==> src/rtl/barrel_rotator_pkg.sv <==
// Shared constants for the barrel rotator: default widths and direction encoding.
package barrel_rotator_pkg;

  // Default data word width in bits.
  localparam int N_DEFAULT = 16;

  // Default width of the rotation-amount field (amounts 0..2^S-1).
  localparam int S_DEFAULT = 3;

  // Direction select encoding on i_select.
  localparam logic DIR_RIGHT = 1'b0;
  localparam logic DIR_LEFT  = 1'b1;

endpackage : barrel_rotator_pkg

==> src/rtl/rotation_left_shifter.sv <==
// Logarithmic left rotator: stage j rotates left by 2^j (mod N) when amount bit j is set.
module rotation_left_shifter
  import barrel_rotator_pkg::*;
#(
  parameter int N = N_DEFAULT,
  parameter int S = S_DEFAULT
) (
  input  logic [N-1:0] i_num,
  input  logic [S-1:0] i_num_bit_rotation,
  output logic [N-1:0] o_result
);

  // Left rotate by a fixed amount; amt is already reduced below N.
  function automatic logic [N-1:0] rot_l(input logic [N-1:0] x, input int amt);
    logic [N-1:0] y;
    for (int b = 0; b < N; b++) begin
      y[b] = x[(b + N - amt) % N];
    end
    return y;
  endfunction

  // stage[0] is the input word, stage[S] the fully rotated word.
  logic [S:0][N-1:0] stage;

  assign stage[0] = i_num;

  for (genvar j = 0; j < S; j++) begin : g_stage
    // Reducing each stage's weight modulo N makes the total rotation r mod N.
    localparam int AMT = (1 << j) % N;
    assign stage[j+1] = i_num_bit_rotation[j] ? rot_l(stage[j], AMT) : stage[j];
  end

  assign o_result = stage[S];

endmodule : rotation_left_shifter

==> src/rtl/rotation_right_shifter.sv <==
// Logarithmic right rotator: stage j rotates right by 2^j (mod N) when amount bit j is set.
module rotation_right_shifter
  import barrel_rotator_pkg::*;
#(
  parameter int N = N_DEFAULT,
  parameter int S = S_DEFAULT
) (
  input  logic [N-1:0] i_num,
  input  logic [S-1:0] i_num_bit_rotation,
  output logic [N-1:0] o_result
);

  // Right rotate by a fixed amount; amt is already reduced below N.
  function automatic logic [N-1:0] rot_r(input logic [N-1:0] x, input int amt);
    logic [N-1:0] y;
    for (int b = 0; b < N; b++) begin
      y[b] = x[(b + amt) % N];
    end
    return y;
  endfunction

  // stage[0] is the input word, stage[S] the fully rotated word.
  logic [S:0][N-1:0] stage;

  assign stage[0] = i_num;

  for (genvar j = 0; j < S; j++) begin : g_stage
    // Reducing each stage's weight modulo N makes the total rotation r mod N.
    localparam int AMT = (1 << j) % N;
    assign stage[j+1] = i_num_bit_rotation[j] ? rot_r(stage[j], AMT) : stage[j];
  end

  assign o_result = stage[S];

endmodule : rotation_right_shifter

==> src/rtl/selection_result.sv <==
// Direction mux: picks the right- or left-rotated word according to i_select.
module selection_result
  import barrel_rotator_pkg::*;
#(
  parameter int N = N_DEFAULT
) (
  input  logic [N-1:0] i_r_num,
  input  logic [N-1:0] i_l_num,
  input  logic         i_select,
  output logic [N-1:0] o_result
);

  // Left word when the select carries the left encoding, otherwise the right word.
  always_comb begin
    o_result = i_r_num;
    if (i_select == DIR_LEFT) begin
      o_result = i_l_num;
    end
  end

endmodule : selection_result

==> src/rtl/barrel_rotator.sv <==
// Registered N-bit barrel rotator: both rotators evaluate every cycle, a mux picks
// the direction, and one register stage captures the result on valid input.
module barrel_rotator
  import barrel_rotator_pkg::*;
#(
  parameter int N = N_DEFAULT,
  parameter int S = S_DEFAULT
) (
  input  logic         i_clk,
  input  logic         i_rst_n,
  input  logic         i_valid,
  input  logic [N-1:0] i_num,
  input  logic [S-1:0] i_num_bit_rotation,
  input  logic         i_select,
  output logic         o_valid,
  output logic [N-1:0] o_result
);

  logic [N-1:0] r_num;
  logic [N-1:0] l_num;
  logic [N-1:0] sel_num;

  logic [N-1:0] result_d, result_q;
  logic         valid_d, valid_q;

  rotation_right_shifter #(.N(N), .S(S)) u_right (
    .i_num              (i_num),
    .i_num_bit_rotation (i_num_bit_rotation),
    .o_result           (r_num)
  );

  rotation_left_shifter #(.N(N), .S(S)) u_left (
    .i_num              (i_num),
    .i_num_bit_rotation (i_num_bit_rotation),
    .o_result           (l_num)
  );

  selection_result #(.N(N)) u_sel (
    .i_r_num  (r_num),
    .i_l_num  (l_num),
    .i_select (i_select),
    .o_result (sel_num)
  );

  // Capture the selected word only on valid input; otherwise hold the last result.
  always_comb begin
    result_d = result_q;
    valid_d  = i_valid;
    if (i_valid) begin
      result_d = sel_num;
    end
  end

  // Output register stage; reset clears result and valid immediately.
  always_ff @(posedge i_clk or negedge i_rst_n) begin
    if (!i_rst_n) begin
      result_q <= '0;
      valid_q  <= 1'b0;
    end else begin
      result_q <= result_d;
      valid_q  <= valid_d;
    end
  end

  assign o_result = result_q;
  assign o_valid  = valid_q;

endmodule : barrel_rotator

==> config.mk <==
export PLATFORM = asap7
export DESIGN_NAME = barrel_rotator
export DESIGN_NICKNAME = d
export VERILOG_FILES = /design/src/rtl/barrel_rotator_pkg.sv /design/src/rtl/rotation_left_shifter.sv /design/src/rtl/rotation_right_shifter.sv /design/src/rtl/selection_result.sv /design/src/rtl/barrel_rotator.sv
export SDC_FILE = /design/constraint.sdc
export NUM_CORES = 1
export LEC_CHECK = 0
export BUFFER_PORTS_ARGS = -buffer_cell BUFx3_ASAP7_75t_R
export CAP_MARGIN = 20
export CORE_ASPECT_RATIO = 1.5
export CORE_MARGIN = 1
export CORE_UTILIZATION = 50
export CORNER = BC
export DETAILED_ROUTE_END_ITERATION = 10
export HOLD_SLACK_MARGIN = 6.0
export MAX_ROUTING_LAYER = M5
export PLACE_DENSITY = 0.81
export RECOVER_POWER = 100
export SETUP_SLACK_MARGIN = 10.0
export SYNTH_ARGS = -nofsm -noshare
export SYNTH_HDL_FRONTEND = slang
export SYNTH_HIERARCHICAL = 1
export SYNTH_MINIMUM_KEEP_SIZE = 0
export SYNTH_SLANG_ARGS = --single-unit
==> constraint.sdc <==
# times in ps, capacitances in fF
create_clock -name i_clk -period 340 [get_ports i_clk]
set_clock_uncertainty 20 [all_clocks]
set_input_delay 17 -clock i_clk [delete_from_list [all_inputs] [get_ports i_clk]]
set_output_delay 17 -clock i_clk [all_outputs]
set_load 0.5 [all_outputs]
* Word level (Yosys, flattened, before mapping)
Cells that the tools add are included.
** Word-level totals
- Output and inout bits :: 17
- Logic and storage cells :: 9
- Memories :: 0
- Register bits after elaboration :: 17
- RAM bits :: 0
- Bits of input ports :: 23
- Latch bits :: 0
- ROM bits :: 0
** Operators by class
- Reduce and logical (&&, ||, !) cells :: 0
- Magnitude comparators :: 0
- Div/mod/pow operators :: 0
- Multipliers :: 0
- Shift operators :: 0
- Add/subtract/negate cells :: 0
- Bitwise operators :: 0
- Eq/ne operators :: 0
- Muxes and demuxes :: 7
** Operators by type and width (number)
- 16-bit two-way mux :: 7

* Depth between registers and ports, before layout
Gate-level depths: netlist (run 1).
- Depth after elaboration :: 4
- Gate-level depth with buffers :: 10
- Depth with buffers taken out :: 9

* Hierarchy
Netlist (run 1), hierarchy kept.
** Modules (own cells, without submodules)
- rotation_right_shifter :: cells each 104, area each 10.716 um^2, times used 1, sequential area each 0.000 um^2
- barrel_rotator :: cells each 71, area each 10.614 um^2, times used 1, sequential area each 6.444 um^2
- rotation_left_shifter :: cells each 100, area each 10.541 um^2, times used 1, sequential area each 0.000 um^2
- selection_result :: cells each 35, area each 3.251 um^2, times used 1, sequential area each 0.000 um^2

* Worst setup path before layout (run 1)
Ideal clock, no wire load.
- Path type :: in2reg
- Start :: input port i_num_bit_rotation[1]
- End :: register result_q[14], in the netlist o_result[14]
- Buffers on the path :: 1
- Arrival :: 136.5 ps
- Cell stages on the path :: 10
- Required time :: 305.3 ps
- Library setup time :: 14.7 ps
- Slack :: 168.8 ps
- Path through :: BUFx12f > NAND2x1 > OA21x2 > AO22x1 > AOI221x1 > AND2x2 > AO21x1 > INVx1 > NAND2x1 > OA21x2
** On the way
- Cells in the longest elaborated chain, start to end :: 3
- Elaborated cells on any way between the ends :: 5
- Classes of those cells :: mux (5)
** Ends and longest elaborated chain
- start, declared :: RTL line barrel_rotator.sv:13 : input logic [S-1:0] i_num_bit_rotation,
- 16-bit two-way mux (2 in series) :: RTL line rotation_left_shifter.sv:30 : assign stage[j+1] = i_num_bit_rotation[j] ? rot_l(stage[j], AMT) : stage[j];
- net l_num[14] :: RTL line barrel_rotator.sv:20 : logic [N-1:0] l_num;
- 16-bit two-way mux :: RTL line selection_result.sv:16 : if (i_select == DIR_LEFT) begin
- net sel_num[14] :: RTL line barrel_rotator.sv:21 : logic [N-1:0] sel_num;
- end signal, assigned :: RTL line barrel_rotator.sv:60 : result_q <= result_d;
- end, declared :: RTL line barrel_rotator.sv:23 : logic [N-1:0] result_d, result_q;
The timed path passes the listed nets, and every way through them passes these cells.
A chain may end at the register's enable or synchronous reset.

* Worst setup path after layout (run 1)
Same ends and word-level chain as after synthesis.

==> results of run 1 <==
## how the worst min path moves through the flow
stage,endpoint,cells after the start,slack [ps]
final,o_result[2],5,12
after global routing,o_result[2],5,14
after CTS,o_valid,3,11
after detailed placement,o_result[13],1,0.7
after global placement,o_valid,1,0.8
after floorplan,o_result[0],0,-20
## metal layers
| layer | up-vias | share of wire [%] |
|---|---|---|
| M1 | 1135 | - |
| M2 | 1439 | 34 |
| M3 | 129 | 55 |
| M4 | 13 | 9.2 |
| M5 | 0 | 2.0 |
| M6 | 0 | 0 |
| M7 | - | 0 |
## registers in the layout (all words and copies together), names as in the netlist
signal    count
o_valid       1
o_result     16
## cells in the mapped netlist, drive strengths merged
library cell  instances
TIEHI                 1
AO21                 31
BUF                  19
AOI221               12
DFFASRHQN            17
AND2                 20
NAND2                33
NOR2                 39
INV                  53
AO22                 52
OA21                 33
## where the power goes
group | internal [mW] | switching, mW | leakage, nW
Sequential | 0.0734 | 0.00745 | 1.97
Clock | 0.0317 | 0.0235 | 0.359
Combinational | 0.0784 | 0.0747 | 16.8
## cell families after synthesis
family                 after synthesis  synth area share [%]
AO/OA/AOI/OAI                      128                  44.9
AND/OR/NAND/NOR                     92                  23.6
buffers and inverters               72                  13.0
flip-flops                          17                  18.3
other                                1                 0.125
## area by class of cell
class,instances,area share [%]
clock buffers,4,1.14
inverters,53,5.95
multi-input cells,220,60.4
flip-flops and latches,17,16.2
well taps,74,5.43
tie cells,17,1.87
repair buffers,45,8.96
## worst max-delay path, cell delays in order
cell and delay (ps):
BUFx2 89, OA21x2 42, AO22x1 18, AOI221x1 9
AND2x2 21, AO21x1 16, INVx1 8, NAND2x1 7
OA21x2 16
==> out/results.ini, run 1 <==
[hold_path]
hold_path_class=in -> async

[clock_network]
clk_transition_reported_paths_ps=21
cts_tree=built
clkSinkCount=17
worstSkewPairLatency_ps=32
cts_buffers=3
postCtsSetupRepairBufs=0
ctsRootBufferMaster=BUFx2
hold_buffers=6
cts.repair.resized=0
clockBufferDepth=2
htree_levels=1

[synthesis]
synth.area.top_cells=DFFASRHQNx1 18%, AO22x1 16%, NOR2x1 9.7%
syn_area_sq_um=35.1
synth_top_cell_by_area=DFFASRHQNx1
synth_seq_cells=17
synth-seq-area-share_pct=18.3
synth.distinct_cells=19
synth_top_area_share_pct=18.3
syn_area_per_cell_sq_um=0.113
ys_warn_count=35
synth_cells=310

[detailed_routing]
ant_nets=0
drtPass1Iterations=4
wl_m3_um=362
drt-total-wl_um=664
wl_m4_um=61
via_per_inst=6.32
drtIter0Drc=27
routedWlPerCell_um=1.54
drc=0
via_count=2716
m2Wirelength_um=226

[timing]
slew_viol_final=0
setup_slack_ps=99.0
grt_setup_unrepaired=false
holdWs_ps=12.4
relSlewSlack_pct=37.0
period_share_pct=70.9
hold_viol=0
worst_slew_pin_slew_ps=202
setup_violations=0
min_period_ps=241
max_freq_mhz=4150
tns_ps=0

[worst_setup_path]
end_kind=register
r2r_setup_slack_ps=235
worstPathMaxFanout=64
critPathRequiredTime_ps=348
critical_path_class=in -> reg
rr_worst_depth=2
endpoint=o_result[14]
arrival_ps=250
critPathLaunchType=input pin
reg2reg_from=o_result[7]
critPathLaunch=i_num_bit_rotation[1]
worstReg2RegEnd=o_result[7]

[global_routing]
grt_overflow=0
busiest_layer=M3
use_m3_pct=18.1
grt_pass1_vias=2527
grtUsageTotal_pct=10.0
grt_util_m4_pct=1.41
grt_start_max_net_pins=65
grt_util_m2_pct=15.4
grt_pass1_wl_mm=1.11

[pwr]
power_density_nw_per_um2=7280
power.leakage_nw=19.1
vdd_drop_max_mv=1.89
power_uw=289

[floorplan]
ios=40
std_cell_rows=37
start_util_pct=51.7
die_w_um=8.84
die_area_sq_um=108
fp.dieH_um=12.3
core-area_sq_um=68.0

[final_layout]
area_growth_pct=13.1
drive_above_1_share_pct=37.4
register_area_sq_um=6.44
n_antenna_cell=0
multiInputGateArea_sq_um=24.0
stdcell_count=430
final_cell_area_sq_um=39.7
final_nets=380
fill_cells=402
mostFrequentLayoutCell=INVx1
final_core_util_pct=58.4
final_cell_mix=51 x INVx1, 47 x AO22x1, 39 x NOR2x1, 33 x OA21x2

[placement]
dp_hpwl_um=555
portBuffers=39
gp_congestion=0.561
pre_cts_slack_ps=99.0
dpl_cell_area_sq_um=39.2
dp_cells=420

[outcome]
status=finished clean

[flow_run]
drv_cap=0

(Power assumes the default switching activity.)
==> run 2: changes to the inputs <==
Settings changed: PLACE_DENSITY 0.81 to 0.83.
Clock period 340 ps to 210 ps, I/O delays scaled along.
==> run 2 against run 1 <==
Compared with the run above: via count increased by 0.18%; count of clock-buffer cells in the layout unchanged; hold slack got worse by 3.5 ps; clock power increased by 8.7%; non-clock buffer count increased by 8; cell area increased by 1.4%; worst setup slack got worse by 72 ps; register-to-register slack got worse by 130 ps; global-route usage increased by 0.22 points; sequential share of layout area decreased by 0.23 points; critical path depth unchanged; critical path type unchanged; largest power group unchanged.
==> out/results.ini, run 2 (synthesis results as in run 1) <==
[final_layout]
final_nets=388  ; +2.1%
mostFrequentLayoutCell=INVx1
stdcell_count=438  ; +1.9%
final_core_util_pct=59.3  ; +0.84 points
drive_above_1_share_pct=39.0  ; +1.7 points
final_cell_area_sq_um=40.3  ; +1.4%
area_growth_pct=14.7
final_cell_mix=51 x INVx1, 46 x AO22x1, 39 x NOR2x1, 33 x OA21x2, 33 x BUFx2
n_antenna_cell=0  ; unchanged
largest_reg_flops=16  ; unchanged

[detailed_routing]
drt-total-wl_um=678  ; +2.1%
via_count=2721  ; +0.18%
drtPass1Iterations=2  ; -2
via_per_inst=6.21  ; -1.6%
m2Wirelength_um=222  ; -1.8%
ant_nets=0  ; unchanged
drtIter0Drc=29  ; +7.4%
wl_m4_um=62  ; +1.6%
wl_m3_um=374  ; +3.3%
top_layer=M5
routedWlPerCell_um=1.55  ; +0.24%
drc=0  ; unchanged

[hold_path]
hold_path_class=in -> reg
min_from=i_select
whs_path_depth=4
min_to=o_result[13]

[pwr]
power.leakage_nw=19.5  ; +1.9%
switchingPower_uw=169  ; +60%
clockPowerShare_pct=13.6  ; -5.5 points
p_int_uw=273  ; +49%
vdd_drop_max_mv=2.31  ; +22%
power_frac_comb_pct=56.7  ; +3.7 points
share_seq_of_total_power_pct=29.7  ; +1.8 points
power_density_nw_per_um2=11000  ; +50%
power_switching_share_pct=38.2  ; +1.7 points
power_uw=441  ; +53%

[worst_setup_path]
critPathLaunchType=input pin
worstPathMaxFanout=16  ; -75%
arrival_ps=190  ; -59 ps
cpMaxStageDelayCell=BUFx2
critPathRequiredTime_ps=218  ; -131 ps
end_kind=register
r2r_setup_slack_ps=106  ; -130 ps
critical-path-max-stage-delay_ps=38  ; -51 ps
rr_worst_depth=2  ; unchanged
worstReg2RegEnd=o_result[10]
critical_path_class=in -> reg
path_delay_family=compound AO/OA/AOI/OAI gates
cp_num_buf_inv=2  ; unchanged
cp_cell_sequence=BUFx3, BUFx2, NAND2x2, OA21x2, AO22x1, AOI221x1, AND2x2, AO21x2, AO21x1
reg2reg_from=o_result[10]

[floorplan]
die_area_sq_um=108  ; unchanged
fp.dieH_um=12.3  ; unchanged
std_cell_rows=37  ; unchanged
core-area_sq_um=68.0  ; unchanged
ios=40  ; unchanged
start_util_pct=51.7  ; unchanged
die_w_um=8.84  ; unchanged

[clock_network]
htree_levels=1  ; unchanged
cts_buffers=3  ; unchanged
clockBufferDepth=2  ; unchanged
clk_transition_reported_paths_ps=19  ; about the same
worstSkewPairLatency_ps=31  ; about the same
clkSinkCount=17  ; unchanged
cts_tree=built
cts.repair.resized=0  ; unchanged
hold_buffers=7  ; +1
ctsRootBufferMaster=BUFx2
postCtsSetupRepairBufs=0  ; unchanged

[timing]
grt_setup_unrepaired=false
hold_viol=0  ; unchanged
setup_slack_ps=27.3  ; -71.6 ps
relSlewSlack_pct=67.6  ; +31 points
min_period_ps=183
period_share_pct=87.0
holdWs_ps=8.84  ; -3.53 ps
max_freq_mhz=5470
setup_violations=0  ; unchanged
worst_slew_pin_slew_ps=104  ; -97.9 ps
slew_viol_final=0  ; unchanged
tns_ps=0  ; unchanged

[global_routing]
grt_pass1_vias=2636  ; +4.3%
grt_overflow=0  ; unchanged
grt_start_max_net_pins=33  ; -49%
grt_pass1_wl_mm=1.14  ; +2.3%
grtUsageTotal_pct=10.2  ; +0.22 points

[placement]
pre_cts_slack_ps=12.2  ; -86.8 ps
dp_hpwl_um=572  ; +3.0%
dpl_cell_area_sq_um=40.0  ; +2.0%
dp_cells=427  ; +1.7%
gp_congestion=0.587  ; +4.7%
portBuffers=39  ; unchanged

[outcome]
status=finished clean

[flow_run]
drv_cap=0  ; unchanged

-- run 2: area by class of cell --
type | instances | area (sq um)
Fill cell | 385 | 27.7
Timing Repair Buffer | 53 | 4.27
Tie cell | 17 | 0.744
Sequential cell | 17 | 6.44
Tap cell | 74 | 2.16
Clock buffer | 4 | 0.292
Inverter | 53 | 2.36
Multi-Input combinational cell | 220 | 24.0
-- run 2: how the worst max path moves through the flow --
stage,startpoint,endpoint,slack (ps),cells past startpoint
4_1_cts,i_num_bit_rotation[1],o_result[8],47,9
6_report,i_num_bit_rotation[1],o_result[10],27,9
2_1_floorplan,i_num_bit_rotation[1],o_result[14],45,10
5_1_grt,i_num_bit_rotation[1],o_result[10],24,9
3_3_place_gp,i_num_bit_rotation[1],o_result[10],15,9
3_5_place_dp,i_num_bit_rotation[1],o_result[8],12,9
-- run 2: metal layers --
| layer | up-vias | global-route usage, % |
|---|---|---|
| M7 | - | - |
| M6 | 0 | - |
| M5 | 0 | 1.99 |
| M4 | 19 | 1.49 |
| M3 | 129 | 18.9 |
| M2 | 1422 | 15.0 |
| M1 | 1151 | - |
-- run 2: worst min-delay path: cells and delay by family --
family / cells / cell delay [ps]
AO/OA/AOI/OAI: 2 / 25
buffers and inverters: 1 / 18
AND/OR/NAND/NOR: 1 / 19
-- run 2: power by group through the flow --
stage	clock network [mW]	registers (mW)	logic (mW)
final	0.0600	0.131	0.250
after global routing	0.0650	0.132	0.263
after CTS	0.0614	0.131	0.260
after detailed placement	0	0.134	0.257
after global placement	0	0.133	0.255
after floorplan	0	0.132	0.197
==> run 3: changes to the inputs <==
Settings changed: CTS_CLUSTER_SIZE set to 10, PLACE_DENSITY 0.83 to 0.81.
Clock period 210 ps to 230 ps, I/O delays scaled along.
==> run 3 against run 2 <==
Compared with the run above: total power fell by 8.8%; hold slack got worse by 0.51 ps; sequential share of layout area is 0.11 points higher; worst setup slack better by 32 ps; flip-flop and latch count stayed put; first-iteration DRC count fell by 86%; die area unchanged; global-route usage grew 0.23 points; critical path type unchanged.
==> out/results.ini, run 3 (synthesis results as in run 1) <==
[timing]
worst_slew_pin_slew_ps=104  ; +0.661 ps
hold_viol=0  ; unchanged
max_freq_mhz=5860
setup_slack_ps=59.5  ; +32.1 ps
min_period_ps=171
grt_setup_unrepaired=false
holdWs_ps=8.33  ; -0.506 ps
setup_violations=0  ; unchanged
period_share_pct=74.1
tns_ps=0  ; unchanged
relSlewSlack_pct=67.4  ; -0.21 points
slew_viol_final=0  ; unchanged

[placement]
pre_cts_slack_ps=32.4  ; +20.2 ps
gp_congestion=0.573  ; -2.4%
dp_hpwl_um=577  ; +0.87%
dp_cells=424  ; -0.70%
dpl_cell_area_sq_um=39.6  ; -0.95%
portBuffers=39  ; unchanged

[global_routing]
grt_pass1_vias=2572  ; -2.4%
grt_start_max_net_pins=36  ; +9.1%
busiest_layer=M3
grtUsageTotal_pct=10.5  ; +0.23 points
use_m3_pct=18.6  ; -0.29 points
grt_pass1_wl_mm=1.15  ; +1.2%
grt_util_m2_pct=15.9  ; +0.89 points
grt_overflow=0  ; unchanged
grt_util_m4_pct=1.72  ; +0.23 points

[floorplan]
ios=40  ; unchanged
start_util_pct=51.7  ; unchanged
std_cell_rows=37  ; unchanged
fp.dieH_um=12.3  ; unchanged
die_w_um=8.84  ; unchanged
die_area_sq_um=108  ; unchanged
core-area_sq_um=68.0  ; unchanged

[worst_setup_path]
reg2reg_from=o_result[6]
worstReg2RegEnd=o_result[6]
cpMaxStageDelayCell=BUFx6f
r2r_setup_slack_ps=126  ; +20 ps
arrival_ps=179  ; -12 ps
rr_worst_depth=2  ; unchanged
worstPathMaxFanout=35  ; +19
critical-path-max-stage-delay_ps=23  ; -15 ps
critical_path_class=in -> reg
critPathLaunchType=input pin
critPathRequiredTime_ps=238  ; +21 ps
critPathMostFrequentCell=AO21x2
end_kind=register
cp_cell_sequence=BUFx2, BUFx6f, NAND2x1, OA21x2, AO22x1, AOI221x1, AND2x2, AO21x2, AO21x2

[clock_network]
hold_buffers=7  ; unchanged
clockBufferDepth=2  ; unchanged
cts_buffers=3  ; unchanged
clk_transition_reported_paths_ps=20  ; about the same
cts.repair.resized=0  ; unchanged
ctsRootBufferMaster=BUFx2
clkSinkCount=17  ; unchanged
postCtsSetupRepairBufs=0  ; unchanged
worstSkewPairLatency_ps=32  ; about the same
cts_tree=built
htree_levels=1  ; unchanged

[detailed_routing]
via_per_inst=6.26  ; +0.69%
drc=0  ; unchanged
drt-total-wl_um=691  ; +1.9%
drtPass1Iterations=4  ; +2
via_count=2721  ; unchanged
routedWlPerCell_um=1.59  ; +2.6%
drtIter0Drc=4  ; -86%
ant_nets=0  ; unchanged

[final_layout]
area_growth_pct=13.9
largest_reg_flops=16  ; unchanged
final_cell_area_sq_um=40.0  ; -0.69%
multiInputGateArea_sq_um=24.0  ; about the same
fill_cells=383  ; -0.52%
register_area_sq_um=6.44  ; unchanged
final_cell_mix=51 x INVx1, 47 x AO22x1, 39 x NOR2x1, 33 x OA21x2, 33 x BUFx2
final_nets=385  ; -0.77%
mostFrequentLayoutCell=INVx1
final_core_util_pct=58.9  ; -0.41 points
drive_above_1_share_pct=38.2  ; -0.78 points
n_antenna_cell=0  ; unchanged
stdcell_count=435  ; -0.68%

[flow_run]
drv_cap=0  ; unchanged

[pwr]
power_uw=403  ; -8.8%
vdd_drop_max_mv=1.86  ; -20%
power.leakage_nw=19.2  ; -1.2%
power_density_nw_per_um2=10100  ; -8.2%

[outcome]
status=finished clean

[hold_path]
hold_path_class=in -> async

run 3: cell count changes in the layout (fill, tap and decap cells not counted), sizes merged:
cell,previous run,this run
BUF,57,54
run 3: how the worst max path moves through the flow:
stage / slack, ps / start / end
floorplan: 64 / i_num_bit_rotation[1] / o_result[14]
global placement: 35 / i_num_bit_rotation[1] / o_result[4]
CTS: 67 / i_num_bit_rotation[1] / o_result[4]
finish: 59 / i_num_bit_rotation[1] / o_result[7]
detailed placement: 32 / i_num_bit_rotation[1] / o_result[4]
global route: 57 / i_num_bit_rotation[1] / o_result[8]
run 3: worst max-delay path: cells and delay by family:
family / cells / cell delay, ps
simple gates: 2 / 36
buf+inv: 2 / 38
compound gates: 5 / 86
run 3: area by class of cell:
| class | count | area share [%] |
|---|---|---|
| repair buffers | 50 | 10.0 |
| clock buffers | 4 | 0.729 |
| well taps | 74 | 5.39 |
| multi-input cells | 220 | 60.0 |
| inverters | 53 | 5.90 |
| flip-flops and latches | 17 | 16.1 |
| tie cells | 17 | 1.86 |
run 3: layer usage:
metal,vias up,wire length [um]
M6,0,0
M2,1432,234
M3,129,382
M4,15,58
M1,1145,-
M5,0,16
M7,-,0
run 3: power breakdown:
part / leakage [nW] / switching (mW) / total [mW] / internal, mW
combinational: 17.1 / 0.112 / 0.228 / 0.116
clock: 0.174 / 0.0324 / 0.0556 / 0.0232
sequential: 1.97 / 0.0107 / 0.119 / 0.109
